--- src/rtl/counter_arbiter_if.sv ---
// Bundle of request, operand and result signals shared between the
// requesters (master side) and the counter arbiter (slave side).
interface counter_arbiter_if #(
  parameter int WIDTH = 8
);
  logic [1:0]       req;
  logic [1:0]       up;
  logic [WIDTH-1:0] a0;
  logic [WIDTH-1:0] a1;
  logic             clr;
  logic [1:0]       ack;
  logic [WIDTH-1:0] q;
  logic             carry;
  logic             busy;
  logic             owner;

  modport master (
    output req, up, a0, a1, clr,
    input  ack, q, carry, busy, owner
  );

  modport slave (
    input  req, up, a0, a1, clr,
    output ack, q, carry, busy, owner
  );
endinterface

--- src/rtl/counter_arbiter.sv ---
// Two-requester round-robin arbiter feeding a shared up/down counter.
// One operation is in flight at a time: IDLE arbitrates, EXEC applies the
// latched operand to the count, DONE pulses ack to the granted requester.
module counter_arbiter #(
  parameter int WIDTH = 8
) (
  input  logic               clk,
  input  logic               rst,
  counter_arbiter_if.slave   bus
);

  typedef enum logic [1:0] {
    IDLE = 2'd0,
    EXEC = 2'd1,
    DONE = 2'd2
  } state_t;

  state_t           r_state;
  state_t           w_nextState;
  logic [WIDTH-1:0] r_q;
  logic [WIDTH-1:0] r_opnd;
  logic             r_carry;
  logic             r_owner;
  logic             r_ptr;
  logic             r_up;
  logic             w_grant;
  logic             w_winner;
  logic [WIDTH:0]   w_sum;
  logic [WIDTH:0]   w_diff;

  // Next-state and grant decision; a lone request wins outright, a tie goes to the pointer
  always_comb begin
    w_nextState = r_state;
    w_grant     = 1'b0;
    w_winner    = r_ptr;
    case (r_state)
      IDLE: begin
        if (!bus.clr && (bus.req != 2'b00)) begin
          w_grant     = 1'b1;
          w_nextState = EXEC;
          if (bus.req == 2'b01) begin
            w_winner = 1'b0;
          end else if (bus.req == 2'b10) begin
            w_winner = 1'b1;
          end else begin
            w_winner = r_ptr;
          end
        end
      end
      EXEC:    w_nextState = DONE;
      DONE:    w_nextState = IDLE;
      default: w_nextState = IDLE;
    endcase
  end

  // Extended-width arithmetic: the top bit is the carry on add and the borrow on subtract
  always_comb begin
    w_sum  = {1'b0, r_q} + {1'b0, r_opnd};
    w_diff = {1'b0, r_q} - {1'b0, r_opnd};
  end

  // State register, grant latching and the count update at the end of EXEC
  always_ff @(posedge clk) begin
    if (rst) begin
      r_state <= IDLE;
      r_q     <= '0;
      r_carry <= 1'b0;
      r_owner <= 1'b0;
      r_ptr   <= 1'b0;
      r_up    <= 1'b0;
      r_opnd  <= '0;
    end else begin
      r_state <= w_nextState;
      if ((r_state == IDLE) && bus.clr) begin
        r_q     <= '0;
        r_carry <= 1'b0;
      end
      if (w_grant) begin
        r_owner <= w_winner;
        r_ptr   <= ~w_winner;
        r_up    <= bus.up[w_winner];
        r_opnd  <= w_winner ? bus.a1 : bus.a0;
      end
      if (r_state == EXEC) begin
        if (r_up) begin
          r_q     <= w_sum[WIDTH-1:0];
          r_carry <= w_sum[WIDTH];
        end else begin
          r_q     <= w_diff[WIDTH-1:0];
          r_carry <= w_diff[WIDTH];
        end
      end
    end
  end

  // Outputs are decoded straight from registered state so ack lasts exactly the DONE cycle
  always_comb begin
    bus.ack   = 2'b00;
    if (r_state == DONE) begin
      bus.ack = r_owner ? 2'b10 : 2'b01;
    end
    bus.q     = r_q;
    bus.carry = r_carry;
    bus.busy  = (r_state != IDLE);
    bus.owner = r_owner;
  end

endmodule

--- src/flat_wrapper.sv ---
// flat-port wrapper written by rule: the top's interface ports become plain ports
module counter_arbiter_flat 
#(
  parameter int WIDTH = 8
)
  (clk, rst, bus_req, bus_up, bus_a0, bus_a1, bus_clr, bus_ack, bus_q, bus_carry, bus_busy, bus_owner);
  counter_arbiter_if #(.WIDTH(WIDTH)) bus_i ();
  input  logic clk;
  input  logic rst;
  input wire logic [$bits(bus_i.req)-1:0] bus_req;
  input wire logic [$bits(bus_i.up)-1:0] bus_up;
  input wire logic [$bits(bus_i.a0)-1:0] bus_a0;
  input wire logic [$bits(bus_i.a1)-1:0] bus_a1;
  input wire logic [$bits(bus_i.clr)-1:0] bus_clr;
  output wire logic [$bits(bus_i.ack)-1:0] bus_ack;
  output wire logic [$bits(bus_i.q)-1:0] bus_q;
  output wire logic [$bits(bus_i.carry)-1:0] bus_carry;
  output wire logic [$bits(bus_i.busy)-1:0] bus_busy;
  output wire logic [$bits(bus_i.owner)-1:0] bus_owner;
  assign bus_i.req = bus_req;
  assign bus_i.up = bus_up;
  assign bus_i.a0 = bus_a0;
  assign bus_i.a1 = bus_a1;
  assign bus_i.clr = bus_clr;
  assign bus_ack = bus_i.ack;
  assign bus_q = bus_i.q;
  assign bus_carry = bus_i.carry;
  assign bus_busy = bus_i.busy;
  assign bus_owner = bus_i.owner;
  counter_arbiter #(.WIDTH(WIDTH)) u_core (.clk(clk), .rst(rst), .bus(bus_i));
endmodule
--- config.mk ---
export PLATFORM = asap7
export DESIGN_NAME = counter_arbiter_flat
export DESIGN_NICKNAME = d
export VERILOG_FILES = /design/src/rtl/counter_arbiter_if.sv /design/src/rtl/counter_arbiter.sv /design/src/flat_wrapper.sv
export SDC_FILE = /design/constraint.sdc
export NUM_CORES = 1
export LEC_CHECK = 0
export ABC_AREA = 1
export BUFFER_PORTS_ARGS = -buffer_cell BUFx4_ASAP7_75t_R
export CAP_MARGIN = 15
export CORE_UTILIZATION = 39
export CORNER = TC
export DETAILED_ROUTE_END_ITERATION = 8
export PLACE_DENSITY = 0.71
export SLEW_MARGIN = 40
export SYNTH_ARGS = -nofsm -noshare
export SYNTH_HDL_FRONTEND = slang
export SYNTH_SLANG_ARGS = --single-unit
--- constraint.sdc ---
# times in ps, capacitances in fF
create_clock -name clk -period 295 [get_ports clk]
set_clock_uncertainty 15 [all_clocks]
set_input_delay 44.25 -clock clk [delete_from_list [all_inputs] [get_ports clk]]
set_output_delay 44.25 -clock clk [all_outputs]
set_load 2 [all_outputs]
==> run metrics, run 1 <==
maximum buffer depth of the clock tree 2; final global-route overflow total 0; Slew HR 75.44%; vias in the first global route 2001; maxcap violations 0; clock buffers created by TritonCTS 3; final period demand of the worst path 287.0 ps; Post-route DRC 0; setup slack after placement 4.980 ps; post-synthesis cell count 248; count of yosys warnings during synthesis 1; horizontal die dimension 10.66 um; slew at the pin closest to its max-slew limit 78.59 ps; H-tree depth 1; maximum operating frequency 3484 MHz; part of the cycle the worst path needs 97.30%; number of endpoints with negative hold slack in the final report 0; final routed wirelength across all metal layers 541 um; synthesized cell area 29.22 um2; share of Yosys cell area claimed by the top area cell type 21.96%; cell type contributing the most total cell area after synthesis DFFHQNx1; net count of the mapped netlist 273; asr flop ratio synth 0%; via count of the routed design 2089; number of instances in the placed design 340; clock transition at the registers of the reported paths 39 ps; count of placed standard cells in the final layout, fillers left out 349; M3 Usage GRT 12.44%; commonest cells after routing, fill and taps aside 35 x BUFx4, 28 x NAND2x1, 27 x INVx1; sequential element share of the synthesized area 21.96%; mean cell area of the mapped netlist 0.1178 um2; number of distinct library cell variants in the gate-level netlist after synthesis 32; power density over the cells 7857 nW/um2; pin count of the biggest net entering global routing 13; path type of the worst min-delay path primary input to flip-flop; total die area 113.5 um2; number of setup violations in the final report 0; peak fanout along the critical path 4; number of nets in the finished design 313; M4 track demand over resource in global routing 1.731%; Routability Congestion 0.5228; flops & latches, synth 22; Antenna Diode Count 0; Die Span Y 10.66 um; initial detailed-routing violation count 38; required arrival time at the worst endpoint 333 ps; Antenna Nets Post-Route 0; routed via count divided by cell count 5.986; first-pass GRT wire length 912 um; clock network latency to the later pin of the worst-skew pair 49 ps; global routing M2 resource utilization 14.30%; I/O pins 36; per-cell routed wire length 1.550 um; unrepaired setup endpoints after global routing no; TritonCTS clock tree done; Total Negative Setup Slacks 0 ps; number of pins exceeding their max-slew limit in the final report 0; Max IR drop VDD 2.119 mV; Core Area 71.86 um2; drt pass-1 iters 3; CP Class flip-flop to flip-flop; Crit. End Element flip-flop; run status complete, no violations; main area contributors after synthesis DFFHQNx1 22%, NAND2x1 8.4%, NOR2x1 7.5%; Area Growth Syn to Fin 18.31%; final worst-path setup slack 7.977 ps; top_reg_cell synth DFFHQNx1; nature of the critical path startpoint flip-flop; most common cell after layout, fill and taps aside BUFx4; starting density of the core 40.66%; Num Clock Sinks 22; global-route total usage across every layer 6.243%; most used routing layer M2; fraction of layout cells with a size suffix above 1 37.63%; Core Util, Final 48.10%; PortBufs 35; total half-perimeter wirelength after legalization and detailed placement 453.9 um; number of fillers in the final layout 386; Cell Rows 31; library cell used as clock root buffer BUFx2; LEAKAGE 32.66 nW; CP arrival 325 ps
## through the flow
stage / power, mW / hold WS, ps / instance area, um2
after floorplan: 0.2104 / 24.94 / 29.22
after global placement: 0.2282 / 45.50 / 33.74
after detailed placement: 0.2286 / 44.91 / 33.74
after CTS: 0.2711 / 5.092 / 34.23
after global routing: 0.2815 / 4.038 / 34.57
final: 0.2716 / 6.370 / 34.57
## flip-flops by register name (all words and copies together) (netlist names)
signal / flops
u_core.bus.carry: 1
u_core.bus.owner: 1
u_core.bus.q: 8
u_core.r_opnd: 8
u_core.r_ptr: 1
u_core.r_state: 2
u_core.r_up: 1
## metal layers
metal	up-vias	wire length [um]
M1	872	-
M2	1104	219
M3	95	267
M4	18	39
M5	0	15
M6	0	0
M7	-	0
## cell usage after synthesis, types with 3 or more instances
cell type and count:
BUFx6f 8, INVx1 27, AO32x1 3, OA21x2 18, BUFx3 4, AND2x2 7, NAND3x1 3, NOR2x1 25
INVx2 7, AND3x1 12, DFFHQNx1 22, AO21x1 7, AOI21x1 13, BUFx2 3, OAI22x1 4, NOR2x2 4
XOR2x2 6, NAND2x1 28, AO22x1 9, OAI21x1 18
## layout make-up
| cell class | instances | area [um2] | area share (%) |
|---|---|---|---|
| well taps | 62 | 1.808 | 5.230 |
| repair buffers | 50 | 4.870 | 14.09 |
| inverters | 38 | 1.925 | 5.567 |
| clock buffers | 4 | 0.3353 | 0.9701 |
| flip-flops and latches | 22 | 6.430 | 18.60 |
| multi-input cells | 173 | 19.20 | 55.55 |
## worst paths after layout
kind,start,endpoint,slack [ps],cells past startpoint
min reg2reg,u_core.r_ptr,u_core.r_ptr,44,1
min,rst,u_core.bus.owner,6,3
max,u_core.bus.q[0],u_core.bus.q[2],8,8
max reg2reg,u_core.bus.q[0],u_core.bus.q[2],8,8
## what timing repair did
action	4_1_cts	5_1_grt
endpoints found under the hold margin	2	0
setup buffers	1	3
pin swaps	0	3
gates cloned	0	0
hold buffers	1	0
setup endpoints to repair	1	4
resized for setup	0	2
## kinds of logic after synthesis
group | synth area share [%]
XOR/XNOR | 6.786
flip-flops | 21.96
AND/OR/NAND/NOR | 26.70
AO/OA/AOI/OAI | 30.19
buffers and inverters | 12.52
adder cells (fa/ha/maj) | 1.846
## critical path, stage by stage (launching register included)
cell      delay (ps)
DFFHQNx1          79
NAND2x1           24
INVx1             19
FAx1              34
BUFx3             28
NOR2x1            11
AO21x1            29
AO21x1            24
AO32x1            29
## where the power goes
group	switching (mW)	internal [mW]
combinational	0.0651	0.0575
sequential	0.00828	0.0959
clock	0.0281	0.0167
total	0.101	0.170
Note: power is estimated with default switching activity, not from simulation.
==> run 2: changes to the inputs <==
--- a/config.mk
+++ b/config.mk
@@ -11,7 +11,7 @@
 export CORE_UTILIZATION = 39
 export CORNER = TC
 export DETAILED_ROUTE_END_ITERATION = 8
-export PLACE_DENSITY = 0.71
+export PLACE_DENSITY = 0.69
 export SLEW_MARGIN = 40
 export SYNTH_ARGS = -nofsm -noshare
 export SYNTH_HDL_FRONTEND = slang
==> constraint.sdc (replaced) <==
# times in ps, capacitances in fF
create_clock -name clk -period 312 [get_ports clk]
set_clock_uncertainty 15 [all_clocks]
set_input_delay 46.8 -clock clk [delete_from_list [all_inputs] [get_ports clk]]
set_output_delay 46.8 -clock clk [all_outputs]
set_load 2 [all_outputs]
==> run 2 against run 1 <==
  * Final area is 2.0% lower
  * Sequential share of layout area is 0.33 points higher
  * Worst setup slack better by 9.4 ps
  * Combinational power is 8% lower
  * Worst hold slack better by 0.53 ps
  * Critical endpoint is now u_core.bus.q[6]
==> run metrics, run 2 (synthesis results as in run 1) <==
clock buffers created by TritonCTS 3; run status complete, no violations; total die area 113.5 um2; global-route total usage across every layer 6.172%; number of setup violations in the final report 0; total half-perimeter wirelength after legalization and detailed placement 452.4 um; final global-route overflow total 0; Crit. End Element flip-flop; Slew HR 75.30%; Antenna Nets Post-Route 0; Die Span Y 10.66 um; PortBufs 35; final worst-path setup slack 17.39 ps; vias in the first global route 1948; Num Clock Sinks 22; library cell used as clock root buffer BUFx2; Post-Route Hold Slack 6.898 ps; I/O pins 36; Post-CTS Resized 0; standard cell area after detailed placement 33.39 um2; H-tree depth 1; LEAKAGE 31.44 nW; pin count of the biggest net entering global routing 15; per-cell routed wire length 1.573 um; M4 track demand over resource in global routing 1.731%; required arrival time at the worst endpoint 334 ps; Core Area 71.86 um2; nature of the critical path startpoint flip-flop; final period demand of the worst path 294.6 ps; part of the cycle the worst path needs 94.43%; first-pass GRT wire length 903 um; path type of the worst min-delay path primary input to flip-flop; final routed wirelength across all metal layers 538 um; setup slack after placement 14.83 ps; horizontal die dimension 10.66 um; Cell Rows 31; maxcap violations 0; TritonCTS clock tree done; Max IR drop VDD 2.050 mV; Final Total Pwr 0.2550 mW; number of pins exceeding their max-slew limit in the final report 0; clock network latency to the later pin of the worst-skew pair 50 ps; Total Negative Setup Slacks 0 ps; Final Instance Area 33.88 um2; peak fanout along the critical path 3; power density over the cells 7525 nW/um2; maximum buffer depth of the clock tree 2; via count of the routed design 2057; fraction of layout cells with a size suffix above 1 35.36%; global routing M2 resource utilization 14.48%; commonest cells after routing, fill and taps aside 35 x BUFx4, 28 x NAND2x1, 27 x INVx1; Post-route DRC 0; number of endpoints with negative hold slack in the final report 0; Area Growth Syn to Fin 15.97%; most common cell after layout, fill and taps aside BUFx4; unrepaired setup endpoints after global routing no; clock transition at the registers of the reported paths 41 ps; Antenna Diode Count 0; CP Class flip-flop to flip-flop; starting density of the core 40.66%; CP arrival 317 ps; maximum operating frequency 3394 MHz; routed via count divided by cell count 6.015; slew at the pin closest to its max-slew limit 79.04 ps; drt pass-1 iters 3; M3 Usage GRT 11.83%; most used routing layer M2; initial detailed-routing violation count 24; number of nets in the finished design 306; Routability Congestion 0.5217
run 2: cell types whose count changed in the layout (fill, tap and decap cells not counted):
cell	change
BUFx3	-7
DFFHQNx1	+1
NOR2x2	-1
NOR2x1	+1
DFFHQNx2	-1
run 2: timing repair:
item	4_1_cts	5_1_grt
endpoints found under the setup margin	0	2
setup buffers	0	1
endpoints found under the hold margin	2	0
hold buffers	1	0
run 2: path summary, 6_finish.rpt:
path,from,endpoint,slack (ps),cells past startpoint
worst max-delay path,u_core.r_opnd[0],u_core.bus.q[6],17,10
worst min-delay path,rst,u_core.bus.owner,7,3
worst max register to register,u_core.r_opnd[0],u_core.bus.q[6],17,10
worst min register to register,u_core.r_ptr,u_core.r_ptr,45,1
run 2: cell type report:
class	instances	area [um2]
Sequential cell	22	6.415
Tap cell	62	1.808
Inverter	38	1.925
Clock buffer	4	0.3353
Multi-Input combinational cell	173	19.14
Fill cell	403	37.98
Timing Repair Buffer	43	4.257
run 2: critical path: stages (launching register included):
cell and delay (ps):
DFFHQNx1 67, INVx1 20, NAND2x1 17, INVx1 19
FAx1 30, AOI21x1 23, OAI21x1 15, AOI21x1 22
XOR2x1 26, OAI21x1 12, OAI21x1 14
run 2: stage by stage:
stage	utilization, %	cells
after global placement	46.46	336
after floorplan	-	248
final	47.15	342
after CTS	47.03	341
after detailed placement	46.46	336
after global routing	47.15	342
run 2: metal layers:
metal / routed length [um] / up-vias
M7: 0 / -
M6: 0 / 0
M2: 225 / 1086
M3: 253 / 94
M4: 42 / 17
M5: 16 / 0
M1: - / 860
run 2: power by group:
part           switching, mW  internal [mW]
combinational         0.0608         0.0520
sequential           0.00815         0.0906
clock                 0.0276         0.0158
total                 0.0966          0.158
==> run 3: changes to the inputs <==
--- a/config.mk
+++ b/config.mk
@@ -8,10 +8,12 @@
 export ABC_AREA = 1
 export BUFFER_PORTS_ARGS = -buffer_cell BUFx4_ASAP7_75t_R
 export CAP_MARGIN = 15
+export CORE_ASPECT_RATIO = 1.5
 export CORE_UTILIZATION = 39
 export CORNER = TC
 export DETAILED_ROUTE_END_ITERATION = 8
-export PLACE_DENSITY = 0.69
+export PLACE_DENSITY = 0.71
+export SKIP_LAST_GASP = 1
 export SLEW_MARGIN = 40
 export SYNTH_ARGS = -nofsm -noshare
 export SYNTH_HDL_FRONTEND = slang
==> constraint.sdc (replaced) <==
# times in ps, capacitances in fF
create_clock -name clk -period 270 [get_ports clk]
set_clock_uncertainty 15 [all_clocks]
set_input_delay 40.5 -clock clk [delete_from_list [all_inputs] [get_ports clk]]
set_output_delay 40.5 -clock clk [all_outputs]
set_load 2 [all_outputs]
==> run 3 against run 2 <==
  * The run now ends with negative setup slack unresolved
  * Sequential share of layout area shrank 1.4 points
  * Wire length grew 4.8%
  * Clock power shrank 6.0%
==> run metrics, run 3 (synthesis results as in run 1) <==
fraction of layout cells with a size suffix above 1 41.72%; total die area 114.3 um2; first-pass GRT wire length 970 um; number of setup violations in the final report 4; Core Area 72.03 um2; final period demand of the worst path 281.2 ps; total half-perimeter wirelength after legalization and detailed placement 497.7 um; pin count of the biggest net entering global routing 12; slew at the pin closest to its max-slew limit 72.12 ps; clock buffers created by TritonCTS 3; maximum operating frequency 3556 MHz; initial detailed-routing violation count 30; Crit. End Element flip-flop; via count of the routed design 2138; Post-Route Hold Slack 2.950 ps; library cell used as clock root buffer BUFx2; number of nets in the finished design 329; part of the cycle the worst path needs 104.2%; final global-route overflow total 0; unrepaired setup endpoints after global routing yes; most common cell after layout, fill and taps aside BUFx4; Num Clock Sinks 22; PortBufs 35; number of pins exceeding their max-slew limit in the final report 0; final worst-path setup slack -11.21 ps; Post-route DRC 0; per-cell routed wire length 1.492 um; number of endpoints with negative hold slack in the final report 0; Max IR drop VDD 1.847 mV; clock network latency to the later pin of the worst-skew pair 49 ps; maxcap violations 0; Total Negative Setup Slacks -31.01 ps; clock transition at the registers of the reported paths 37 ps; global-route total usage across every layer 6.630%; vias in the first global route 2227; I/O pins 36; maximum buffer depth of the clock tree 2; path type of the worst min-delay path primary input to flip-flop; CP arrival 304 ps; Area Growth Syn to Fin 25.25%; nature of the critical path startpoint flip-flop; Cell Rows 38; power density over the cells 8074 nW/um2; Antenna Diode Count 0; required arrival time at the worst endpoint 292 ps; starting density of the core 40.57%; Die Span Y 12.60 um; TritonCTS clock tree done; final routed wirelength across all metal layers 564 um; horizontal die dimension 9.067 um; violated checks negative setup slack; peak fanout along the critical path 3; commonest cells after routing, fill and taps aside 35 x BUFx4, 26 x NAND2x1, 26 x BUFx3; LEAKAGE 36.49 nW; drt pass-1 iters 3; Routability Congestion 0.5282; routed via count divided by cell count 5.656; run status finished, violations left; H-tree depth 1; Slew HR 77.46%; Antenna Nets Post-Route 0; CP Class flip-flop to flip-flop
==> run 3: final timing paths <==
kind / startpoint / to / slack, ps / cells past startpoint
max reg2reg: u_core.bus.q[0] / u_core.bus.carry / -11 / 10
min reg2reg: u_core.r_ptr / u_core.r_ptr / 47 / 1
min: rst / u_core.r_ptr / 3 / 3
max: u_core.bus.q[0] / u_core.bus.carry / -11 / 10
==> run 3: routing by layer <==
layer / share of wire (%) / wire [um] / GRT usage, % / vias to the layer above
M1: - / - / - / 905
M2: 33 / 185 / 11.78 / 1141
M3: 57 / 321 / 15.58 / 72
M4: 6.4 / 36 / 1.788 / 20
M5: 3.5 / 20 / 2.559 / 0
M6: 0 / 0 / 0 / 0
M7: 0 / 0 / 0 / -
==> run 3: per-stage QoR <==
step	utilization (%)	cells	setup slack, ps	total power [mW]	cell area [um2]
final	50.81	378	-11.21	0.2955	36.60
after global routing	50.81	378	-24.68	0.3057	36.60
after CTS	50.47	377	-15.74	0.2967	36.35
after detailed placement	50.04	373	-15.83	0.2582	36.04
after global placement	50.04	373	-10.83	0.2575	36.04
after floorplan	-	248	-8.874	0.2303	29.34
==> run 3: area by class of cell <==
class | count | area (um2)
Timing Repair Buffer | 66 | 6.474
Clock buffer | 3 | 0.2187
Tap cell | 76 | 2.216
Inverter | 38 | 1.997
Multi-Input combinational cell | 173 | 19.26
Fill cell | 399 | 35.43
Sequential cell | 22 | 6.430
==> run 3: power breakdown <==
group / total (mW) / internal, mW / switching, mW
clock network: 0.0408 / 0.0117 / 0.0291
logic: 0.143 / 0.0678 / 0.0752
registers: 0.112 / 0.105 / 0.00686
total: 0.295 / 0.184 / 0.111
==> run 3: what timing repair did <==
action,4_1_cts,5_1_grt
hold buffers,1,0
hold endpoints to repair,2,0
pin swaps,1,5
gates resized for setup,1,4
setup buffers,0,2
endpoints found under the setup margin,6,6
==> run 3: critical path: stages (launching register included) <==
cell	delay [ps]
DFFHQNx1	72
NOR2x1	26
FAx1	22
INVx1	18
NOR2x1	16
OAI21x1	20
AOI21x1	18
NOR2x1	16
OA21x2	25
OAI21x1	10
NAND2x1	11
